Note: the PDK is modified. The flow below ran on ASAP7 with modified .lib files, in which the cells' delays, pin capacitances and power were randomly rescaled. The results are therefore not those of the original ASAP7. The other PDK files (.lef, .gds, wire RC) are unchanged.

[config.mk]
export PLATFORM = asap7
export DESIGN_NAME = ahb_lite_decode_mux
export DESIGN_NICKNAME = d
export VERILOG_FILES = /design/src/rtl/ahb_lite_decode_mux.sv
export SDC_FILE = /design/constraint.sdc
export NUM_CORES = 1
export LEC_CHECK = 0
export BUFFER_PORTS_ARGS = -buffer_cell BUFx2_ASAP7_75t_R
export CORE_MARGIN = 1
export CORE_UTILIZATION = 19
export CORNER = TC
export CTS_BUF_LIST = BUFx16f_ASAP7_75t_R
export DETAILED_ROUTE_END_ITERATION = 8
export PLACE_DENSITY = 0.82
export SLEW_MARGIN = 20
export SYNTH_ARGS = -nofsm -noshare
export SYNTH_HDL_FRONTEND = slang
export SYNTH_SLANG_ARGS = --single-unit
export TC_NLDM_LIB_FILES = /design/modified/asap7sc7p5t_AO_RVT_TT_nldm_211120.lib /design/modified/asap7sc7p5t_INVBUF_RVT_TT_nldm_220122.lib /design/modified/asap7sc7p5t_OA_RVT_TT_nldm_211120.lib /design/modified/asap7sc7p5t_SIMPLE_RVT_TT_nldm_211120.lib /design/modified/asap7sc7p5t_SEQ_RVT_TT_nldm_220123.lib
[constraint.sdc]
# times in ps, capacitances in fF
create_clock -name HCLK -period 200 [get_ports HCLK]
set_input_delay 40 -clock HCLK [delete_from_list [all_inputs] [get_ports HCLK]]
set_output_delay 40 -clock HCLK [all_outputs]
set_load 0.5 [all_outputs]
[src/rtl/ahb_lite_decode_mux.sv]
// AHB-Lite one-master-to-NUM_S-slaves decode and response mux with an
// integrated default slave that answers unmapped transfers with ERROR and logs them.
//
// state   | meaning
// DS_IDLE | default slave idle or giving zero-wait OKAY
// DS_ERR1 | first ERROR cycle (HREADY low)
// DS_ERR2 | second ERROR cycle (HREADY high, may accept a new transfer)
module ahb_lite_decode_mux #(
    parameter int ADDR_W  = 32,
    parameter int DATA_W  = 32,
    parameter int NUM_S   = 4,
    parameter int HRESP_W = 2,
    parameter logic [NUM_S*ADDR_W-1:0] SLV_BASE = '0,
    parameter logic [NUM_S*ADDR_W-1:0] SLV_MASK = '0,
    parameter int CNT_W   = 16
) (
    input  logic                      HCLK,
    input  logic                      HRESET,
    input  logic [ADDR_W-1:0]         HADDR,
    input  logic [1:0]                HTRANS,
    output logic                      HREADY,
    output logic [HRESP_W-1:0]        HRESP,
    output logic [DATA_W-1:0]         HRDATA,
    output logic [NUM_S-1:0]          HSEL_S,
    output logic                      HREADY_S,
    input  logic [NUM_S-1:0]          HREADYOUT_S,
    input  logic [NUM_S*HRESP_W-1:0]  HRESP_S,
    input  logic [NUM_S*DATA_W-1:0]   HRDATA_S,
    output logic [CNT_W-1:0]          dec_err_cnt,
    output logic [ADDR_W-1:0]         dec_err_addr
);

    localparam int DSEL_W = $clog2(NUM_S + 1);
    localparam logic [DSEL_W-1:0] DSEL_DEF = DSEL_W'(NUM_S);
    localparam logic [HRESP_W-1:0] RESP_ERR = HRESP_W'(1);

    typedef enum logic [1:0] {DS_IDLE, DS_ERR1, DS_ERR2} ds_state_t;

    ds_state_t          ds_state;
    logic               ds_ready;
    logic               ds_err;
    logic               hit;
    logic [DSEL_W-1:0]  win;
    logic [DSEL_W-1:0]  dsel;
    logic               err_req;

    // Descending scan so the lowest matching index wins on overlap.
    always_comb begin
        hit = 1'b0;
        win = DSEL_DEF;
        for (int i = NUM_S - 1; i >= 0; i--) begin
            if ((HADDR & SLV_MASK[i*ADDR_W +: ADDR_W]) == SLV_BASE[i*ADDR_W +: ADDR_W]) begin
                hit = 1'b1;
                win = DSEL_W'(i);
            end
        end
    end

    always_comb begin
        HSEL_S = '0;
        for (int i = 0; i < NUM_S; i++) begin
            HSEL_S[i] = ~HRESET & hit & (win == DSEL_W'(i));
        end
    end

    always_comb begin
        HREADY = ds_ready;
        HRESP  = ds_err ? RESP_ERR : '0;
        HRDATA = '0;
        for (int i = 0; i < NUM_S; i++) begin
            if (dsel == DSEL_W'(i)) begin
                HREADY = HREADYOUT_S[i];
                HRESP  = HRESP_S[i*HRESP_W +: HRESP_W];
                HRDATA = HRDATA_S[i*DATA_W +: DATA_W];
            end
        end
    end

    assign HREADY_S = HREADY;
    assign err_req  = HREADY & ~hit & (HTRANS inside {2'b10, 2'b11});

    // win already equals DSEL_DEF on a miss.
    always_ff @(posedge HCLK) begin
        if (HRESET) begin
            dsel <= DSEL_DEF;
        end else if (HREADY) begin
            dsel <= win;
        end
    end

    always_ff @(posedge HCLK) begin
        if (HRESET) begin
            ds_state     <= DS_IDLE;
            ds_ready     <= 1'b1;
            ds_err       <= 1'b0;
            dec_err_cnt  <= '0;
            dec_err_addr <= '0;
        end else begin
            case (ds_state)
                DS_IDLE, DS_ERR2: begin
                    if (err_req) begin
                        ds_state     <= DS_ERR1;
                        ds_ready     <= 1'b0;
                        ds_err       <= 1'b1;
                        dec_err_addr <= HADDR;
                        if (dec_err_cnt != '1) begin
                            dec_err_cnt <= dec_err_cnt + 1'b1;
                        end
                    end else begin
                        ds_state <= DS_IDLE;
                        ds_ready <= 1'b1;
                        ds_err   <= 1'b0;
                    end
                end
                DS_ERR1: begin
                    ds_state <= DS_ERR2;
                    ds_ready <= 1'b1;
                    ds_err   <= 1'b1;
                end
                default: begin
                    ds_state <= DS_IDLE;
                    ds_ready <= 1'b1;
                    ds_err   <= 1'b0;
                end
            endcase
        end
    end

endmodule

[asap7_excerpts/config.mk]
# Some lines of asap7/config.mk
# A value set with ?= is a default, which the design's own settings replace.
export DONT_USE_CELLS          = *x1p*_ASAP7* *xp*_ASAP7*
export DONT_USE_CELLS          += SDF* ICG*
export PLACE_DENSITY ?= 0.60
export MIN_ROUTING_LAYER       ?= M2
export MIN_CLK_ROUTING_LAYER   ?= M4
export MAX_ROUTING_LAYER       ?= M7
[asap7_excerpts/tech.lef]
# Some lines of asap7/lef/asap7_tech_1x_201209.lef
LAYER M2
  TYPE ROUTING ;
  DIRECTION HORIZONTAL ;
  WIDTH 0.018 ;
  PITCH 0.045 0.036 ;
END M2
LAYER M3
  TYPE ROUTING ;
  DIRECTION VERTICAL ;
  PITCH 0.036 ;
  WIDTH 0.018 ;
END M3
LAYER M4
  TYPE ROUTING ;
  DIRECTION HORIZONTAL ;
  PITCH 0.048 ;
  WIDTH 0.024 ;
END M4
LAYER M5
  TYPE ROUTING ;
  DIRECTION VERTICAL ;
  PITCH 0.048 ;
  WIDTH 0.024 ;
END M5
LAYER M6
  TYPE ROUTING ;
  DIRECTION HORIZONTAL ;
  PITCH 0.064 ;
  WIDTH 0.032 ;
END M6
LAYER M7
  TYPE ROUTING ;
  DIRECTION VERTICAL ;
  PITCH 0.064 ;
  WIDTH 0.032 ;
  TYPE ROUTING ;
  DIRECTION VERTICAL ;
END M7
# Some lines of asap7/lef/asap7sc7p5t_28_R_1x_220121a.lef
SITE asap7sc7p5t
  CLASS CORE ;
  SIZE 0.054 BY 0.270 ;
END asap7sc7p5t
[asap7_excerpts/setRC.tcl]
# Some lines of asap7/setRC.tcl
# kohm/um and fF/um, for estimates until the routed wires are extracted.
set_layer_rc -layer M2 -resistance 4.62311E-02 -capacitance 1.84542E-01
set_layer_rc -layer M3 -resistance 3.63251E-02 -capacitance 1.53955E-01
set_layer_rc -layer M4 -resistance 2.03083E-02 -capacitance 1.89434E-01
set_layer_rc -layer M5 -resistance 1.93005E-02 -capacitance 1.71593E-01
set_layer_rc -layer M6 -resistance 1.18619E-02 -capacitance 1.76146E-01
set_layer_rc -layer M7 -resistance 1.25311E-02 -capacitance 1.47030E-01
set_wire_rc -signal -resistance 3.23151E-02 -capacitance 1.73323E-01
set_wire_rc -clock -resistance 5.13971E-02 -capacitance 1.44549E-01
[asap7_excerpts/modified/cells.lib]
/* modified .lib: these are not the original PDK's values */
/* Excerpt of the modified library that the flow read. Cells: for some kinds of gate, the type with
   the most total area after synthesis of run 1. Some cells of the worst setup path after synthesis
   of run 1 are included. Delay tables are given for some arcs of that path, cut to the rows and
   columns near its slews and loads. The other tables are samples, cut to their first index points.
   Units and nominal conditions, the same in each file, are given once. Other cells, attributes and
   tables are omitted. */
/* /design/modified/asap7sc7p5t_INVBUF_RVT_TT_nldm_220122.lib (modified) */
library (asap7sc7p5t_INVBUF_RVT_TT_nldm_211120) {
  delay_model : table_lookup;
  capacitive_load_unit (1,ff);
  leakage_power_unit : "1pW";
  time_unit : "1ps";
  voltage_unit : "1V";
  nom_voltage : 0.7;
  lu_table_template (delay_template_7x7_x1) {
    variable_1 : input_net_transition;
    variable_2 : total_output_net_capacitance;
  }
  power_lut_template (power_template_7x7_x1) {
    variable_1 : input_transition_time;
    variable_2 : total_output_net_capacitance;
  }
  cell (BUFx2_ASAP7_75t_R) {
    area : 0.0729;
    leakage_power () {
      value : 287.859;
    }
    pin (Y) {
      direction : output;
      function : "A";
      timing () {
        related_pin : "A";
        timing_sense : positive_unate;
        timing_type : combinational;
        cell_rise (delay_template_7x7_x1) {
          index_1 ("10, 20, 40");
          index_2 ("1.44, 2.88");
          values ( \
            "16.4762, 19.3343", \
            "19.3207, 22.1981", \
            "24.0373, 27.0048" \
          );
        }
      }
      internal_power () {
        related_pin : "A";
        rise_power (power_template_7x7_x1) {
          index_1 ("5, 10");
          index_2 ("1.44, 2.88");
          values ( \
            "0.234621, 0.24584", \
            "0.2297, 0.239988" \
          );
        }
      }
    }
    pin (A) {
      direction : input;
      capacitance : 0.587707;
    }
  }
  cell (BUFx6f_ASAP7_75t_R) {
    area : 0.1458;
    pin (Y) {
      direction : output;
      function : "A";
      timing () {
        related_pin : "A";
        timing_sense : positive_unate;
        timing_type : combinational;
        cell_fall (delay_template_7x7_x1) {
          index_1 ("20, 40, 80");
          index_2 ("5.76, 11.52");
          values ( \
            "20.4266, 23.7046", \
            "25.754, 29.1459", \
            "33.1586, 36.692" \
          );
        }
      }
    }
    pin (A) {
      direction : input;
      capacitance : 1.32316;
    }
  }
  cell (INVx1_ASAP7_75t_R) {
    area : 0.04374;
    leakage_power () {
      value : 90.5511;
    }
    pin (Y) {
      direction : output;
      function : "!A";
      timing () {
        related_pin : "A";
        timing_sense : negative_unate;
        timing_type : combinational;
        cell_rise (delay_template_7x7_x1) {
          index_1 ("5, 10");
          index_2 ("0.72, 1.44, 2.88");
          values ( \
            "7.87415, 11.219, 17.7561", \
            "9.91727, 13.2421, 19.7367" \
          );
        }
      }
    }
    pin (A) {
      direction : input;
      capacitance : 0.557935;
    }
  }
}
/* /design/modified/asap7sc7p5t_SIMPLE_RVT_TT_nldm_211120.lib (modified) */
library (asap7sc7p5t_SIMPLE_RVT_TT_nldm_211120) {
  lu_table_template (delay_template_7x7_x1) {
    variable_1 : input_net_transition;
    variable_2 : total_output_net_capacitance;
  }
  power_lut_template (power_template_7x7_x1) {
    variable_1 : input_transition_time;
    variable_2 : total_output_net_capacitance;
  }
  cell (AND2x4_ASAP7_75t_R) {
    area : 0.1458;
    leakage_power () {
      value : 506.278;
    }
    pin (Y) {
      direction : output;
      function : "(A * B)";
      timing () {
        related_pin : "A";
        timing_sense : positive_unate;
        timing_type : combinational;
        cell_rise (delay_template_7x7_x1) {
          index_1 ("5, 10, 20");
          index_2 ("2.88, 5.76");
          values ( \
            "28.4012, 33.7548", \
            "30.2059, 35.5702", \
            "33.584, 38.9271" \
          );
        }
      }
      internal_power () {
        related_pin : "B";
        rise_power (power_template_7x7_x1) {
          index_1 ("5, 10, 20");
          index_2 ("2.88, 5.76");
          values ( \
            "0.333904, 0.34999", \
            "0.326524, 0.341616", \
            "0.316275, 0.327579" \
          );
        }
      }
    }
    pin (A) {
      direction : input;
      capacitance : 1.14556;
    }
    pin (B) {
      direction : input;
      capacitance : 1.10479;
    }
  }
  cell (NAND2x1_ASAP7_75t_R) {
    area : 0.08748;
    leakage_power () {
      value : 132.291;
    }
    pin (Y) {
      direction : output;
      function : "(!A) + (!B)";
      timing () {
        related_pin : "A";
        timing_sense : negative_unate;
        timing_type : combinational;
        cell_rise (delay_template_7x7_x1) {
          index_1 ("10, 20, 40");
          index_2 ("0.72, 1.44");
          values ( \
            "15.9621, 20.0033", \
            "20.7909, 24.7559", \
            "28.1576, 33.4228" \
          );
        }
      }
    }
    pin (A) {
      direction : input;
      capacitance : 0.950576;
    }
    pin (B) {
      direction : input;
      capacitance : 0.950718;
    }
  }
  cell (TIELOx1_ASAP7_75t_R) {
    area : 0.04374;
    leakage_power () {
      value : 1.8377;
    }
    pin (L) {
      direction : output;
      function : "0";
    }
  }
}
/* /design/modified/asap7sc7p5t_SEQ_RVT_TT_nldm_220123.lib (modified) */
library (asap7sc7p5t_SEQ_RVT_TT_nldm_220123) {
  lu_table_template (delay_template_7x7) {
    variable_1 : input_net_transition;
    variable_2 : total_output_net_capacitance;
  }
  power_lut_template (passive_power_template_7x1) {
    variable_1 : input_transition_time;
  }
  cell (DFFHQNx1_ASAP7_75t_R) {
    area : 0.2916;
    leakage_power () {
      value : 280.279;
    }
    pin (QN) {
      direction : output;
      function : "IQN";
      timing () {
        related_pin : "CLK";
        timing_sense : non_unate;
        timing_type : rising_edge;
        cell_fall (delay_template_7x7) {
          index_1 ("5, 10");
          index_2 ("5.76, 11.52");
          values ( \
            "66.3752, 85.5626", \
            "67.9921, 87.1748" \
          );
        }
      }
    }
    pin (CLK) {
      direction : input;
      capacitance : 0.398778;
      internal_power () {
        when : "(!D * !QN)";
        fall_power (passive_power_template_7x1) {
          index_1 ("5, 10");
          values ( \
            "0.929616, 0.924056" \
          );
        }
      }
    }
    pin (D) {
      direction : input;
      capacitance : 0.46941;
    }
    ff (IQN,IQNN) {
      clocked_on : "CLK";
      next_state : "!D";
    }
  }
}
The following results are with the modified .lib, not the original.
# [Word-level counts from Yosys, hierarchy flattened]
# Cells that the tools add are included.
[word_totals] ff_bits=4 latch_bits=0 mem_bits_rw=0 rom_bits=0 inputBits=176 output_inout_bits=88 elab_cells=12 memories=0
[op_classes] add_sub_neg=0 multipliers=0 div_mod_pow=0 n_lt_le_gt_ge=0 eq_ne=1 shifts=0 mux=6 n_bitwise=1 n_reduce_logical=1
[ops] operator="$mux W32" count=1
[ops] operator="$mux W2" count=2
[ops] operator="$logic_not A3 Y1" count=1
[ops] operator="$mux W1" count=3
[ops] operator="$eq A2 B1 Y1 const B" count=1
[ops] operator="$not A1 Y1" count=1

# [Depth between registers and ports, before layout]
# Gate-level depths: netlist of run 1.
[depth] word_depth=2 depth_mapped=3 depth_no_buf=2

# [Least setup slack after synthesis of run 1]
# OpenSTA, ideal clock, no wires.
[synth_timing] path_type="register to output" from="register dsel[2]" to="output port HREADY_S" arrival_time_ps=138.3 t_required_ps=160.0 path_slack_ps=21.7 stages_incl_launch_ff=4 path_buffers=2 path_cell_list="DFFHQNx1 BUFx6f NAND2x1 BUFx2"
[synth_between] elab_chain_cells=2
[synth_lines] item="start, declared" line_no="44" text="logic [DSEL_W-1:0] dsel;"
[synth_lines] item="start signal, assigned" line_no="87" text="dsel <= win;"
[synth_lines] item="$logic_not A3 Y1" line_no="71" text="if (dsel == DSEL_W'(i)) begin"
[synth_lines] item="$mux W1" line_no="71"
[synth_lines] item="end, declared" line_no="25" text="output logic HREADY_S,"
# Every way passes these cells.

# [Final worst setup path of run 1]
[layout_timing] from="register dsel[2]" to="output port HRDATA[15]"
[layout_between] elab_chain_cells=2
[layout_lines] item="$logic_not A3 Y1" line_no="71"
[layout_lines] item="$mux W32" line_no="71"
[layout_lines] item="end, declared" line_no="23" text="output logic [DATA_W-1:0] HRDATA,"
# Every way passes these cells.

# [Cells and area after synthesis of run 1, for the excerpt's cell types]
[synth_cell_usage] lib_cell="AND2x4" count=29 total_area_um2=4.228
[synth_cell_usage] lib_cell="BUFx2" count=53 total_area_um2=3.864
[synth_cell_usage] lib_cell="BUFx6f" count=3 total_area_um2=0.437
[synth_cell_usage] lib_cell="DFFHQNx1" count=1 total_area_um2=0.292
[synth_cell_usage] lib_cell="INVx1" count=2 total_area_um2=0.087
[synth_cell_usage] lib_cell="NAND2x1" count=1 total_area_um2=0.087
[synth_cell_usage] lib_cell="TIELOx1" count=1 total_area_um2=0.044
[synth_cell_usage] lib_cell="other types (1)" count=5 total_area_um2=0.437
[synth_cell_usage] lib_cell="all cells" count=95 total_area_um2=9.477

# [Cell delays on the worst setup path before layout of run 1]
# OpenSTA, ideal clock, no wires.
[synth_path_start] path_type="register to output" launch_clock_arrival_ps=0.0
[synth_arcs] lib_cell="DFFHQNx1" pins="CLK to QN" edges="rise to fall" input_slew_ps=0.0 output_load_fF=6.60 cell_delay_ps=67.6
[synth_arcs] lib_cell="BUFx6f" pins="A to Y" edges="fall to fall" input_slew_ps=54.3 output_load_fF=11.00 cell_delay_ps=31.5
[synth_arcs] lib_cell="NAND2x1" pins="A to Y" edges="fall to rise" input_slew_ps=16.1 output_load_fF=1.09 cell_delay_ps=21.0
[synth_arcs] lib_cell="BUFx2" pins="A to Y" edges="rise to rise" input_slew_ps=23.5 output_load_fF=0.50 cell_delay_ps=18.3
[synth_path_end] arrival_time_ps=138.3 t_required_ps=160.0 path_slack_ps=21.7

The following results are with the modified .lib, not the original.
==> summary.txt, run 1 <==
Setup path
  – CP Max Fanout: 15
  – Worst path required time: 160 ps
  – CP Launch Type: flip-flop
  – Data arrival, critical path: 152 ps
  – Setup Crit Path Kind: reg2out
  – Crit end category: primary output

Drt
  – Starting DRC count in detailed routing: 0
  – Remaining DRCs: 0
  – Final ANT Viol Nets: 0
  – Drt total wl: 293 µm
  – DRT Pass-1 Iters: 1
  – Drt wl/cell: 1.37 µm
  – Vias per inst: 4.12
  – Total number of vias: 882

Floorplanning
  – Die H: 9.06 µm
  – Row count: 25
  – Starting Density: 20.0%
  – Die Footprint: 82.1 µm²
  – I/O pin count: 264
  – Core area: 47.4 µm²
  – Die X: 9.06 µm

Timing
  – Setup-failing EPs final: 0
  – Period utilization: 96.0%
  – Worst-Margin Slew: 50.2 ps
  – Post-route minimum period: 192 ps
  – Max Freq: 5.21 GHz
  – RSZ-0062 raised after global routing: false
  – Final hold violation count: 0
  – Worst slew margin: 84.3%
  – Post-route setup TNS: 0 ps
  – Worst Slack Setup Final: 7.98 ps
  – Slew Limit Fails: 0

Cells and area
  – Diodes inserted: 0
  – Cell area after layout: 14.4 µm²
  – Layout cell share with drive strength beyond 1: 67.1%
  – Largest register by flop count: dsel
  – Most frequent cells in the layout: BUFx2 (73), TIELOx1 (51), AND2x4 (29), AND2x2 (5), INVx1 (2)
  – # fillers: 243
  – Biggest regs: dsel x1
  – Final Non-Filler Cells: 214
  – Nets: 342
  – Area growth syn-to-layout: 51.8%
  – Commonest non-fill, non-tap cell in the layout: BUFx2
  – Utilization after layout: 30.4%
  – Largest register FFs: 1

GRT
  – Pin count of the biggest net entering global routing: 21
  – Total congestion overflow: 0
  – Vias in the first global route: 926
  – Global-route wire length before repair: 401 µm
  – Total track usage: 3.84%

Pwr
  – Leak: 22.6 nW
  – P_int: 51.9 µW
  – Net Switching: 21.0 µW
  – Worst-case vdd ir drop: 0.524 mV
  – Combinational Power Share: 85.8%
  – Clk pwr share: 0%
  – Pwr dens: 5070 nW/µm²
  – Sw frac: 28.8%
  – Sequential Power Share: 14.2%

Placement
  – DP Area: 14.5 µm²
  – I/O Buffers: 73
  – GP Congestion: 0.514
  – Inst Count DP: 215
  – Hpwl dp: 282 µm
  – Place WS: -3.80 ps

Synthesis
  – Sequential element share of the synthesized area: 3.08%
  – Synth cell types: 8
  – Area of the mapped netlist: 9.48 µm²
  – Cells after Synth: 95
  – Average size of a mapped cell: 0.0998 µm²
  – Syn. warnings: 1
  – Leading area contributor after synthesis: AND2x4
  – Yosys reg bits: 1
  – Synth top area share: 44.6%
  – Ranking of synthesized cells by area: AND2x4 (45%), BUFx2 (41%), AND2x2 (4.6%)

Status
  – Status: complete, no violations

Flow run
  – Max-cap violations: 0

Clocking
  – Clock transition at path regs: 0.09 ps
  – Setup Fix Bufs, Post-CTS: 0

Min path
  – Hold crit path type: in2reg
## cells by family after synthesis
family	count (synthesis)	share of synthesized area, %
buffers and inverters	58	46.3
other	1	0.462
DFF	1	3.08
and+or+nand+nor	35	50.2
## repair_timing
action                     4_1_cts  5_1_grt
hold buffers                     0        0
setup endpoints to repair       10        0
hold endpoints to repair         0        0
resized for setup                0        0
## area by class of cell
| cell class | count | area, µm² | area share, % |
|---|---|---|---|
| timing repair buffer | 75 | 5.55 | 38.6 |
| multi-input combinational | 35 | 4.75 | 33.0 |
| tie | 51 | 2.23 | 15.5 |
| tap | 50 | 1.46 | 10.1 |
| sequential | 1 | 0.306 | 2.13 |
| inverter | 2 | 0.0875 | 0.608 |
## power groups by stage
stage                     sequential, mW  clock [mW]  combinational [mW]
after floorplan                   0.0108           0              0.0504
after global placement            0.0103           0              0.0621
after detailed placement          0.0103           0              0.0627
after CTS                         0.0103           0              0.0621
after global routing              0.0104           0              0.0658
final                             0.0103           0              0.0626
## synthesized netlist by cell type
| cell type | number |
|---|---|
| AND2x2 | 5 |
| NAND2x1 | 1 |
| DFFHQNx1 | 1 |
| TIELOx1 | 1 |
| BUFx6f | 3 |
| INVx1 | 2 |
| BUFx2 | 53 |
| AND2x4 | 29 |
## through the flow
step	hold slack (ps)	power [mW]
global route	41.8	0.0762
floorplan	43.9	0.0611
global placement	41.8	0.0725
detailed placement	41.8	0.0730
finish	41.8	0.0729
CTS	41.8	0.0725
## metal layers
metal | track usage, % | wire length (µm)
M7 | 0 | 0
M6 | 0 | 0
M5 | 2.60 | 47
M4 | 4.55 | 75
M3 | 6.19 | 91
M2 | 6.00 | 79
## critical path, stage by stage, from the launching register on
cell	delay, ps
DFFHQNx2	54
BUFx3	33
AND2x4	43
BUFx2	17
## final timing paths
path | slack, ps | start | cells past startpoint | end
setup / recovery | 8 | dsel[2]$_SDFFE_PP1P_ | 3 | HRDATA[15]
hold / removal | 42 | HRESET | 1 | dsel[2]$_SDFFE_PP1P_
Power figures use the tool's default switching activity.
==> run 2, diff against run 1 <==
--- a/config.mk
+++ b/config.mk
@@ -6,12 +6,14 @@
 export NUM_CORES = 1
 export LEC_CHECK = 0
 export BUFFER_PORTS_ARGS = -buffer_cell BUFx2_ASAP7_75t_R
+export CELL_PAD_IN_SITES_DETAIL_PLACEMENT = 0
+export CELL_PAD_IN_SITES_GLOBAL_PLACEMENT = 1
 export CORE_MARGIN = 1
-export CORE_UTILIZATION = 19
+export CORE_UTILIZATION = 10
 export CORNER = TC
 export CTS_BUF_LIST = BUFx16f_ASAP7_75t_R
 export DETAILED_ROUTE_END_ITERATION = 8
-export PLACE_DENSITY = 0.82
+export PLACE_DENSITY_LB_ADDON = 0.1
 export SLEW_MARGIN = 20
 export SYNTH_ARGS = -nofsm -noshare
 export SYNTH_HDL_FRONTEND = slang
The following results are with the modified .lib, not the original.
==> summary.txt, run 2 (synthesis results as in run 1) <==
Setup path
  – Data arrival, critical path: 155 ps
  – Worst path required time: 160 ps
  – Crit path from: dsel[2]$_SDFFE_PP1P_
  – Crit end category: primary output
  – CP Launch Type: flip-flop
  – Setup Crit Path Kind: reg2out
  – CP Max Fanout: 13
  – Worst Setup EP: HRDATA[13]

Floorplanning
  – I/O pin count: 264
  – Row count: 35
  – Die H: 11.7 µm
  – Die X: 11.7 µm
  – Starting Density: 10.4%
  – Die Footprint: 138 µm²
  – Core area: 91.3 µm²

Drt
  – Starting DRC count in detailed routing: 0
  – M4 Wirelength: 88 µm
  – Drt wl/cell: 1.40 µm
  – Total number of vias: 848
  – Wl on M2: 99 µm
  – Vias per inst: 3.59
  – M3 Wirelength: 120 µm
  – Final ANT Viol Nets: 0
  – Drt total wl: 331 µm
  – DRT Pass-1 Iters: 1
  – Remaining DRCs: 0

Cells and area
  – Final Non-Filler Cells: 236
  – Most frequent cells in the layout: BUFx2 (73), TIELOx1 (51), AND2x4 (29), AND2x2 (5), BUFx6f (4)
  – Largest register by flop count: dsel
  – # fillers: 373
  – Area growth syn-to-layout: 61.7%
  – Nets: 344
  – Register area: 0.306 µm²
  – Layout cell share with drive strength beyond 1: 67.5%
  – Diodes inserted: 0
  – Biggest regs: dsel x1
  – Area occupied by multi-input gates: 4.75 µm²
  – Commonest non-fill, non-tap cell in the layout: BUFx2
  – Largest register FFs: 1

Clocking
  – Cts hold-fix bufs: 0
  – Setup Fix Bufs, Post-CTS: 0
  – Clock transition at path regs: 0.2 ps
  – CTS resizes: 0

Placement
  – I/O Buffers: 73
  – Inst Count DP: 236
  – GP Congestion: 0.573
  – Hpwl dp: 319 µm

Timing
  – Post-route setup TNS: 0 ps
  – Max Freq: 5.13 GHz
  – Setup-failing EPs final: 0
  – Post-route minimum period: 195 ps
  – Period utilization: 97.5%
  – Worst-Margin Slew: 32.3 ps
  – Final hold violation count: 0
  – Worst slew margin: 89.9%
  – Slew Limit Fails: 0
  – RSZ-0062 raised after global routing: false

Pwr
  – Leak: 23.7 nW
  – Worst-case vdd ir drop: 0.931 mV
  – Pwr dens: 4960 nW/µm²

GRT
  – Total track usage: 2.67%
  – Pin count of the biggest net entering global routing: 14
  – Global-route wire length before repair: 479 µm
  – Total congestion overflow: 0
  – Vias in the first global route: 958

Status
  – Status: complete, no violations

Min path
  – Hold path depth: 1
  – Hold crit path type: in2reg

Flow run
  – Max-cap violations: 0
[run 2: cell types whose count changed in the layout (fill, tap and decap cells not counted)]
| cell | previous run | this run |
|---|---|---|
| BUFx6f | 1 | 4 |
| BUFx3 | 1 | 0 |
[run 2: critical path, stage by stage, from the launching register on]
cell and delay [ps]:
DFFHQNx2 57, BUFx6f 26, BUFx6f 22, AND2x4 29
BUFx2 16
[run 2: area by class of cell]
| type | instances | area share [%] |
|---|---|---|
| Sequential cell | 1 | 2.00 |
| Inverter | 2 | 0.571 |
| Timing Repair Buffer | 77 | 38.5 |
| Tap cell | 70 | 13.3 |
| Multi-Input combinational cell | 35 | 31.0 |
| Tie cell | 51 | 14.6 |
[run 2: power breakdown]
part	switching [mW]	leakage (nW)	internal, mW
Combinational	0.0214	23.4	0.0442
Clock	0	0	0
Sequential	0.000347	0.343	0.0101
[run 2: layer usage]
layer / GRT usage, % / share of wire (%) / vias to the layer above
M5: 0.852 / 6.9 / 0
M1: - / - / 317
M2: 4.37 / 30 / 366
M6: 0 / 0 / 0
M4: 3.35 / 27 / 36
M7: 0 / 0 / -
M3: 4.75 / 36 / 129
[run 2: worst min-delay path by stage]
stage	slack, ps	end	from
floorplan	44	dsel[2]$_SDFFE_PP1P_	HRESET
global placement	42	dsel[2]$_SDFFE_PP1P_	HRESET
detailed placement	42	dsel[2]$_SDFFE_PP1P_	HRESET
CTS	42	dsel[2]$_SDFFE_PP1P_	HRESET
global route	42	dsel[2]$_SDFFE_PP1P_	HRESET
finish	42	dsel[2]$_SDFFE_PP1P_	HRESET
[run 2: metrics by stage]
stage	hold WS, ps	setup slack [ps]	area, µm²	power [mW]	utilization [%]
after floorplan	43.9	21.7	11.7	0.0611	-
after global placement	41.8	5.52	15.3	0.0759	16.8
after detailed placement	41.8	4.78	15.3	0.0756	16.8
after CTS	41.8	4.75	15.3	0.0757	16.8
after global routing	41.9	0.492	15.3	0.0797	16.8
final	41.8	5.07	15.3	0.0760	16.8
